$ cat src/rtl/jlsemi_util_sync_edge_det.sv
// Synchronizes an asynchronous-looking level into clk_in and emits registered
// one-cycle rise/fall pulses, SYNC_STAGE+1 cycles after the input edge.
module jlsemi_util_sync_edge_det #(
    parameter int SYNC_STAGE = 2
) (
    input  logic clk_in,
    input  logic rst_in,
    input  logic d_in,
    output logic rise_o,
    output logic fall_o
);

    logic [SYNC_STAGE-1:0] sync_q;
    logic                  last_q;

    always_ff @(posedge clk_in or posedge rst_in) begin
        if (rst_in) begin
            sync_q <= '0;
            last_q <= 1'b0;
            rise_o <= 1'b0;
            fall_o <= 1'b0;
        end else begin
            sync_q <= {sync_q[SYNC_STAGE-2:0], d_in};
            last_q <= sync_q[SYNC_STAGE-1];
            rise_o <= sync_q[SYNC_STAGE-1] & ~last_q;
            fall_o <= ~sync_q[SYNC_STAGE-1] & last_q;
        end
    end

endmodule

$ cat config.mk
export PLATFORM = asap7
export DESIGN_NAME = jlsemi_util_sync_edge_det
export DESIGN_NICKNAME = d
export VERILOG_FILES = /design/src/rtl/jlsemi_util_sync_edge_det.sv
export SDC_FILE = /design/constraint.sdc
export NUM_CORES = 1
export LEC_CHECK = 0
export ABC_AREA = 1
export BUFFER_PORTS_ARGS = -buffer_cell BUFx2_ASAP7_75t_R
export CAP_MARGIN = 10
export CORE_AREA = 1 1 5.1 5.3
export CORNER = TC
export CTS_CLUSTER_DIAMETER = 50
export DETAILED_ROUTE_END_ITERATION = 7
export DIE_AREA = 0 0 6.1 6.3
export MAX_ROUTING_LAYER = M5
export SLEW_MARGIN = 0
export SYNTH_ARGS = -nofsm -noshare
export SYNTH_HDL_FRONTEND = slang
export SYNTH_SLANG_ARGS = --single-unit
$ cat constraint.sdc
# times in ps, capacitances in fF
create_clock -name clk_in -period 133 [get_ports clk_in]
set_clock_uncertainty 20 [all_clocks]
set_input_delay 13.3 -clock clk_in [delete_from_list [all_inputs] [get_ports clk_in]]
set_output_delay 13.3 -clock clk_in [all_outputs]
set_load 2 [all_outputs]
== After elaboration in Yosys (flattened, before gate mapping) ==
Index checks and enable logic that the tools add are counted.

* Bitwise logic cells: 4

{| class="wikitable"
|+ Operator list
! operator !! number
|-
| $and A1 B1 Y1 || 2
|-
| $not A1 Y1 || 2
|}

* Flip-flop bits (word level): 5
* Input port bits: 3
* Word-level logic and storage cells: 8
* Output and inout port bits: 2

== Logic depth before layout (Yosys ltp) ==
Gate-level depths: netlist of the first run.

* Word-level depth: 2
* Gate-level depth with buffers: 2
* Gate-level depth less buffers: 2

== Least setup slack after synthesis of the first run ==
Ideal clock, no wire load.

* Path type: register to register
* Start: register last_q
* End: register rise_o
* Path slack: 4.6 ps
* Data required time: 89.6 ps
* Path buffers: 0
* Setup time: 23.4 ps
* Cell stages (with the launch flop): 3
* Period minus slack after synthesis: 128.4 ps
* Arrival: 85.0 ps
* Path through: DFFASRHQNx1 -> INVx2 -> NOR2x1

* Cells in the longest elaborated chain, start to end: 2

{| class="wikitable"
|+ RTL lines
! item !! line !! RTL
|-
| start, declared || 14 || <nowiki>logic last_q;</nowiki>
|-
| start signal, assigned || 24 || <nowiki>last_q <= sync_q[SYNC_STAGE-1];</nowiki>
|-
| $not A1 Y1 || 25 || <nowiki>rise_o <= sync_q[SYNC_STAGE-1] & ~last_q;</nowiki>
|-
| $and A1 B1 Y1 || 25 ||
|-
| end signal, assigned || 25 ||
|-
| end, declared || 9 || <nowiki>output logic rise_o,</nowiki>
|}

No other way between the ends.

== Final worst setup path of the first run ==
* Start: register rise_o
* End: output port rise_o

No word-level cell between the ends.

==> results of run 1 <==
state kept, by name (all words and copies together) (netlist names):
signal,count
fall_o,1
sync_q,2
rise_o,1
last_q,1
worst min-delay path by stage:
stage	startpoint	end	slack, ps	cells after the start
6_report	rst_in	fall_o$_DFF_PP0_	8	5
5_1_grt	rst_in	rise_o$_DFF_PP0_	9	5
4_1_cts	rst_in	sync_q[1]$_DFF_PP0_	8	5
3_5_place_dp	d_in	sync_q[0]$_DFF_PP0_	-1	1
3_3_place_gp	d_in	sync_q[0]$_DFF_PP0_	-1	1
2_1_floorplan	rst_in	fall_o$_DFF_PP0_	-17	1
through the flow:
step,setup WS [ps],instances,hold WS [ps],cell area [sq um]
detailed placement,2.04,52,-1.20,3.83
global route,-28.6,62,8.82,4.59
floorplan,4.62,18,-17.2,2.67
CTS,-22.0,62,8.20,4.59
global placement,3.71,52,-1.31,3.83
finish,-21.3,62,8.48,4.59
final cells by class:
type                    instances  area (sq um)
fillers                        86          11.8
flip-flops and latches          5          1.90
well taps                      30         0.875
repair buffers                 10         0.758
inverters                       6         0.321
clock buffers                   4         0.292
multi-input cells               2         0.233
tie cells                       5         0.219
what timing repair did:
action                                  4_1_cts  5_1_grt
pin swaps                                     0        0
gates resized for setup                       2        0
hold buffers                                  6        0
endpoints found under the setup margin        2        2
cloned                                        0        0
setup buffers                                 0        0
hold endpoints to repair                      6        0
worst min-delay path, stage by stage:
cell and delay [ps]:
BUFx2 15, BUFx2 17, BUFx2 17, INVx1 7, BUFx2 23
cells by family (layout without fill, tap and decap cells):
| kind of cell | after synthesis | count (layout) |
|---|---|---|
| DFF | 5 | 5 |
| and+or+nand+nor | 2 | 2 |
| buffers and inverters | 6 | 20 |
| other | 1 | 5 |
power groups by stage:
stage,Clock [mW],Sequential [mW],Combinational (mW)
finish,0.0483,0.0374,0.00998
CTS,0.0489,0.0374,0.0101
detailed placement,0,0.0380,0.00680
floorplan,0,0.0379,0.00442
global route,0.0516,0.0375,0.0107
global placement,0,0.0380,0.00664
routing by layer:
metal | track usage, % | vias to the layer above
M1 | - | 65
M6 | - | 0
M4 | 3.33 | 0
M2 | 2.17 | 81
M5 | 0.326 | 0
M7 | - | -
M3 | 2.03 | 9
placed cells by master (no fill, tap or decap):
master and n:
DFFASRHQNx1 5, INVx1 4, NOR2x1 1, BUFx2 12, INVx2 1, BUFx3 2
NOR2x2 1, TIEHIx1 5, INVx4 1
==> results.yml, run 1 <==
power:
  vdd_drop_max_mv: 3.08
  power.total_mw: 0.0956
  power_switching_mw: 0.0247
  combinationalPowerShare_pct: 10.4
  leakage_nw: 2.35
  p_int_mw: 0.0710
  p_clk_share_pct: 50.5
  p_per_area_mw_per_mm2: 20800
  seqPwrFrac_pct: 39.1
  switching_share_pct: 25.8
floorplanning:
  die-area_sq_um: 38.4
  die_w_microns: 6.10
  core_area_sq_um: 16.4
  io_pins: 5
  placementRows: 15
  start_util_pct: 15.2
  die_y_microns: 6.30
synth:
  syn_area_sq_um: 2.49
  syn_area_per_cell_sq_um: 0.178
  ys.flop_type: "DFFASRHQNx1"
  ys_seq_area_share_pct: 76.0
  synth_comb_area_leader: "buffers and inverters"
  synth_compound_area_share_pct: 0
  yosys_register_bits: 5
  synth_largest_area_cell: "DFFASRHQNx1"
  synth_area_leaders: "DFFASRHQNx1 76%, INVx1 7.0%, NOR2x2 5.8%, INVx4 3.5%, NOR2x1 3.5%"
  ys_top_cells_by_count: "5 x DFFASRHQNx1, 4 x INVx1"
  yosys.area_share.simple_pct: 9.36
  synthAdderAreaFrac_pct: 0
  synth.distinct_cells: 7
  postSynth.asyncResetShare_pct: 100
  yosysMostFrequentCell: "DFFASRHQNx1"
  synth_xor_area_share_pct: 0
  yosysWarnings: 1
  yosys.area.top_type_share_pct: 76.0
  netlist_instances: 14
route:
  drt-m2-wl_microns: 9
  drc_errors: 0
  vias: 155
  wl_per_cell_microns: 0.516
  via_per_inst: 2.50
  first_pass_iters: 2
  drt_wl_total_microns: 32
  ant_nets: 0
  drtIter0Drc: 1
  top_layer: "M4"
  wl_m4_microns: 9
  wl_m3_microns: 14
status:
  violations: "negative setup slack"
  outcome: "finished with violations"
critical_path:
  max_stage_delay_ps: 55
  end_kind: "primary output"
  path_depth: 2
  crit_end: "rise_o"
  crit_arrival_ps: 121
  path_cells: "INVx1 > BUFx3"
  required_ps: 100
  cp_max_fo: 1
  r2r_setup_slack_ps: 3
  startpoint_type: "register"
  r2r_cells: 2
  r2r_start: "sync_q[1]$_DFF_PP0_"
  critPathKind: "register to primary output"
  crit_slowest_cell: "DFFASRHQNx1"
  startpoint: "rise_o$_DFF_PP0_"
  critical_path.top_delay_family: "flip-flops"
  cp_num_buf_inv: 2
  r2r-end: "fall_o$_DFF_PP0_"
sta:
  tns_ps: -41.5
  worst_slack_ps: -21.3
  max_freq_mhz: 6480
  fin_crit_ps: 154
  final-hold-violation-count: 0
  slew_headroom_pct: 86.1
  rsz0062_at_grt: "true"
  setup_viol: 2
  period_share_pct: 116
  worstMarginPinSlew_ps: 44.5
  final_max_slew_viol_count: 0
cells_and_area:
  drive_gt1_share_pct: 53.1
  diodes: 0
  area_growth_pct: 84.2
  final_nets: 36
  finish.utilization_pct: 28.0
worst_hold_path:
  min_path_type: "primary input to async pin"
placed_design:
  numPortBuffers: 4
  dp_hpwl_microns: 24.2
  gp_congestion: 0.482
clocking:
  cts_tree: "built"
  cts_sinks: 5
  root_buffer: "BUFx2"
  cts_inserted_buffers: 3
  h-tree-depth: 1
  worstSkewPairLatency_ps: 35
  cts.reportedPaths.clkPinSlew_ps: 12
  ctsLongestPathBuffers: 2
global_route:
  grt_start_max_net_pins: 6
  global_route.overflow_total: 0
  grt_pass1_wl_microns: 63
  grt_pass1_vias: 166
  grtUsageTotal_pct: 1.96
job:
  cap_violations: 0
Power figures use the tool's default switching activity.
==> run 2: changes to the inputs <==
--- a/config.mk
+++ b/config.mk
@@ -5,7 +5,6 @@
 export SDC_FILE = /design/constraint.sdc
 export NUM_CORES = 1
 export LEC_CHECK = 0
-export ABC_AREA = 1
 export BUFFER_PORTS_ARGS = -buffer_cell BUFx2_ASAP7_75t_R
 export CAP_MARGIN = 10
 export CORE_AREA = 1 1 5.1 5.3
@@ -14,6 +13,7 @@
 export DETAILED_ROUTE_END_ITERATION = 7
 export DIE_AREA = 0 0 6.1 6.3
 export MAX_ROUTING_LAYER = M5
+export SKIP_CTS_REPAIR_TIMING = 1
 export SLEW_MARGIN = 0
 export SYNTH_ARGS = -nofsm -noshare
 export SYNTH_HDL_FRONTEND = slang
==> run 2 against run 1 <==
Net effect:
- the run ends with negative hold slack, negative setup slack unresolved
- routed wire length down 3.1%
- sequential power down 1%
- non-clock buffer count is 1 lower
- largest cell class unchanged
==> results.yml, run 2 <==
cells_and_area:
  final_cell_mix: "11 x BUFx2, 5 x DFFASRHQNx1, 5 x TIEHIx1"
  diodes: 0
  seq_area_sq_um: 1.90
  final_nets: 34
  largest_register: "sync_q"
  area_growth_pct: 83.2
  final_common_cell: "BUFx2"
  drive_gt1_share_pct: 50.0
  finish.utilization_pct: 27.2
  largest_reg_flops: 2
  nFillCells: 80
  multi_input_area_sq_um: 0.233
critical_path:
  cp_max_fo: 1
  max_stage_delay_ps: 54
  critPathKind: "register to primary output"
  end_kind: "primary output"
  crit_arrival_ps: 120
  required_ps: 100
  path_cells: "INVx1 > BUFx3"
  startpoint_type: "register"
  crit_slowest_cell: "DFFASRHQNx1"
global_route:
  grt_pass1_vias: 132
  grt_pass1_wl_microns: 52
  global_route.overflow_total: 0
  grtUsageTotal_pct: 1.71
  grt_start_max_net_pins: 6
synth:
  yosys.area.top_type_share_pct: 77.8
  synth_area_leaders: "DFFASRHQNx1 78%, INVx1 7.2%, AND2x4 6.0%, INVx4 3.6%, NOR2x1 3.6%"
  synth_largest_area_cell: "DFFASRHQNx1"
  yosysWarnings: 1
  ys_top_cells_by_count: "5 x DFFASRHQNx1, 4 x INVx1"
  synth.distinct_cells: 6
  syn_area_sq_um: 2.44
  ys.flop_type: "DFFASRHQNx1"
  ys_seq_area_share_pct: 77.8
  syn_area_per_cell_sq_um: 0.187
  yosys_register_bits: 5
  yosysMostFrequentCell: "DFFASRHQNx1"
  netlist_instances: 13
  postSynth.asyncResetShare_pct: 100
floorplanning:
  die-area_sq_um: 38.4
  start_util_pct: 14.8
  io_pins: 5
  die_w_microns: 6.10
  placementRows: 15
  die_y_microns: 6.30
  core_area_sq_um: 16.4
status:
  outcome: "finished with violations"
  violations: "negative hold slack, negative setup slack"
sta:
  slew_headroom_pct: 87.5
  worstMarginPinSlew_ps: 40.1
  fin_crit_ps: 153
  setup_viol: 3
  rsz0062_at_grt: "true"
  final-hold-violation-count: 5
  period_share_pct: 115
  tns_ps: -43.0
  holdWs_ps: -2.69
  final_max_slew_viol_count: 0
  worst_slack_ps: -20.4
  max_freq_mhz: 6520
route:
  wl_m3_microns: 14
  via_per_inst: 2.45
  first_pass_iters: 1
  wl_per_cell_microns: 0.517
  drc_errors: 0
  drtIter0Drc: 0
  wl_m4_microns: 7
  ant_nets: 0
  vias: 147
  drt-m2-wl_microns: 9
  drt_wl_total_microns: 31
clocking:
  h-tree-depth: 1
  cts_sinks: 5
  cts_inserted_buffers: 3
  worstSkewPairLatency_ps: 35
  cts_tree: "built"
  ctsLongestPathBuffers: 2
  cts.reportedPaths.clkPinSlew_ps: 12
  root_buffer: "BUFx2"
job:
  cap_violations: 0
placed_design:
  gp_congestion: 0.479
  numPortBuffers: 4
  dp_hpwl_microns: 24.1
power:
  leakage_nw: 2.32
  p_per_area_mw_per_mm2: 21100
  vdd_drop_max_mv: 3.13
worst_hold_path:
  min_path_type: "primary input to async pin"
-- run 2: cell count changes after synthesis --
| cell | before | now |
|---|---|---|
| NOR2x2 | 1 | 0 |
| AND2x4 | 0 | 1 |
| INVx2 | 1 | 0 |
-- run 2: stage by stage --
stage | power, mW | instance area (sq um) | worst slack, ps | std cells
global placement | 0.0444 | 3.78 | 0.0339 | 51
floorplan | 0.0421 | 2.61 | 0.624 | 17
detailed placement | 0.0445 | 3.78 | -0.556 | 51
CTS | 0.0919 | 4.07 | -23.0 | 55
finish | 0.0941 | 4.46 | -20.4 | 60
global route | 0.0969 | 4.46 | -25.9 | 60
-- run 2: path summary, 6_finish.rpt --
check                                      endpoint  cells after the start                 from  slack (ps)
worst min register to register  sync_q[1]$_DFF_PP0_                      1  sync_q[0]$_DFF_PP0_          28
worst max-delay path                         fall_o                      2     fall_o$_DFF_PP0_         -20
max in group asynchronous       sync_q[1]$_DFF_PP0_                      4               rst_in          83
min in group clk_in             sync_q[0]$_DFF_PP0_                      4                 d_in          11
worst max register to register     rise_o$_DFF_PP0_                      2  sync_q[1]$_DFF_PP0_          -3
worst min-delay path               rise_o$_DFF_PP0_                      4               rst_in          -3
-- run 2: logic make-up after synthesis --
group | Yosys count | share of synthesized area [%]
AND/OR/NAND/NOR | 2 | 9.58
buffers and inverters | 5 | 10.8
other | 1 | 1.80
flip-flops | 5 | 77.8
-- run 2: worst max-delay path: cells and delay by family, from the launching register on --
kind     cells  cell delay, ps
flops        1              54
buf+inv      2              30
-- run 2: power by group --
group          switching (mW)  internal (mW)  total (mW)  leakage [nW]
clock                  0.0174         0.0300      0.0475         0.273
combinational         0.00453        0.00506     0.00959          1.18
sequential            0.00123         0.0358      0.0370         0.864
total                  0.0232         0.0709      0.0941          2.32
-- run 2: cell type report --
cell class,instances,area share [%]
Clock buffer,4,6.54
Inverter,5,5.88
Multi-Input combinational cell,2,5.23
Sequential cell,5,42.5
Tap cell,30,19.6
Tie cell,5,4.90
Timing Repair Buffer,9,15.4
-- run 2: layer usage --
layer / track usage (%) / vias to the layer above / part of all wire, %
M1: - / 61 / -
M2: 2.17 / 72 / 29
M3: 1.71 / 13 / 45
M4: 2.18 / 1 / 23
M5: 0.762 / 0 / 0
M6: - / 0 / 0
M7: - / - / 0
==> run 3: changes to the inputs <==
--- a/config.mk
+++ b/config.mk
@@ -5,6 +5,7 @@
 export SDC_FILE = /design/constraint.sdc
 export NUM_CORES = 1
 export LEC_CHECK = 0
+export ABC_AREA = 1
 export BUFFER_PORTS_ARGS = -buffer_cell BUFx2_ASAP7_75t_R
 export CAP_MARGIN = 10
 export CORE_AREA = 1 1 5.1 5.3
==> run 3 against run 2 <==
Net effect:
- the flow finishes with violations (negative setup slack)
- sequential power grew 1%
- core utilization grew 0.80 points
- global-route usage grew 0.050 points
==> results.yml, run 3 (synthesis results as in run 1) <==
status:
  outcome: "finished with violations"
  violations: "negative setup slack"
critical_path:
  critPathKind: "register to primary output"
  required_ps: 100
  crit_arrival_ps: 120
  startpoint_type: "register"
  cp_max_fo: 1
  end_kind: "primary output"
cells_and_area:
  finish.utilization_pct: 28.0
  largest_register: "sync_q"
  final_cell_mix: "12 x BUFx2, 5 x DFFASRHQNx1, 5 x TIEHIx1"
  final_common_cell: "BUFx2"
  final_nets: 36
  diodes: 0
  instances_no_fill: 62
  area_growth_pct: 84.2
  drive_gt1_share_pct: 53.1
  largest_reg_flops: 2
power:
  power_switching_mw: 0.0244
  p_per_area_mw_per_mm2: 20800
  vdd_drop_max_mv: 3.19
  combinationalPowerShare_pct: 10.4
  leakage_nw: 2.35
  p_clk_share_pct: 50.4
  p_int_mw: 0.0710
  seqPwrFrac_pct: 39.2
  switching_share_pct: 25.6
  power.total_mw: 0.0954
placed_design:
  numPortBuffers: 4
  dp_hpwl_microns: 24.2
  place_inst: 52
  gp_congestion: 0.482
floorplanning:
  io_pins: 5
  die_y_microns: 6.30
  die-area_sq_um: 38.4
  start_util_pct: 15.2
  core_area_sq_um: 16.4
  die_w_microns: 6.10
  placementRows: 15
route:
  via_per_inst: 2.58
  drc_errors: 0
  wl_per_cell_microns: 0.516
  ant_nets: 0
  first_pass_iters: 2
  drt_wl_total_microns: 32
  vias: 160
  drtIter0Drc: 1
sta:
  slew_headroom_pct: 86.1
  setup_viol: 2
  final-hold-violation-count: 0
  rsz0062_at_grt: "true"
  period_share_pct: 116
  worst_slack_ps: -20.8
  fin_crit_ps: 154
  max_freq_mhz: 6500
  worstMarginPinSlew_ps: 44.4
  final_max_slew_viol_count: 0
global_route:
  grt_start_max_net_pins: 6
  grt_pass1_wl_microns: 54
  grtUsageTotal_pct: 1.76
  global_route.overflow_total: 0
  grt_pass1_vias: 144
clocking:
  cts_inserted_buffers: 3
  worstSkewPairLatency_ps: 35
  cts.reportedPaths.clkPinSlew_ps: 12
  cts_sinks: 5
  root_buffer: "BUFx2"
  cts_tree: "built"
  ctsLongestPathBuffers: 2
  h-tree-depth: 1
worst_hold_path:
  min_path_type: "primary input to async pin"
job:
  cap_violations: 0
-- run 3: changes by cell type in the layout (fill, tap and decap cells not counted), sizes merged --
cell,previous run,this run
AND2,1,0
BUF,13,14
INV,5,6
NOR2,1,2
-- run 3: critical path: stages, from the launching register on --
cell	delay, ps
DFFASRHQNx1	55
INVx1	11
BUFx3	19
-- run 3: power by group through the flow --
stage	sequential (mW)	combinational, mW	clock (mW)
global route	0.0375	0.0107	0.0516
CTS	0.0374	0.00681	0.0489
detailed placement	0.0380	0.00680	0
finish	0.0374	0.00996	0.0480
floorplan	0.0379	0.00442	0
global placement	0.0380	0.00664	0
-- run 3: metrics by stage --
stage	hold WS (ps)	setup slack (ps)	setup TNS (ps)	instance area [sq um]
floorplan	-17.2	4.62	0	2.67
global placement	-1.31	3.71	0	3.83
detailed placement	-1.20	2.04	0	3.83
CTS	-41.2	-23.6	-46.1	4.13
global route	7.68	-28.6	-55.7	4.59
finish	7.98	-20.8	-40.8	4.59
-- run 3: final timing paths --
kind	start	endpoint	slack, ps	cells past startpoint
max in group asynchronous	rst_in	sync_q[0]$_DFF_PP0_	68	5
worst max-delay path	rise_o$_DFF_PP0_	rise_o	-21	2
worst min-delay path	rst_in	rise_o$_DFF_PP0_	8	5
worst max register to register	sync_q[1]$_DFF_PP0_	fall_o$_DFF_PP0_	3	2
min in group clk_in	d_in	sync_q[0]$_DFF_PP0_	10	4
worst min register to register	sync_q[0]$_DFF_PP0_	sync_q[1]$_DFF_PP0_	27	1
-- run 3: area by class of cell --
class | count | area [sq um]
Sequential cell | 5 | 1.90
Multi-Input combinational cell | 2 | 0.233
Clock buffer | 4 | 0.292
Timing Repair Buffer | 10 | 0.758
Fill cell | 86 | 11.8
Tie cell | 5 | 0.219
Tap cell | 30 | 0.875
Inverter | 6 | 0.321
-- run 3: metal layers --
layer / vias to the layer above / GRT usage (%) / wire (microns)
M6: 0 / - / 0
M5: 0 / 0.326 / 0
M4: 0 / 3.10 / 9
M3: 11 / 1.55 / 14
M1: 65 / - / -
M7: - / - / 0
M2: 84 / 2.17 / 9
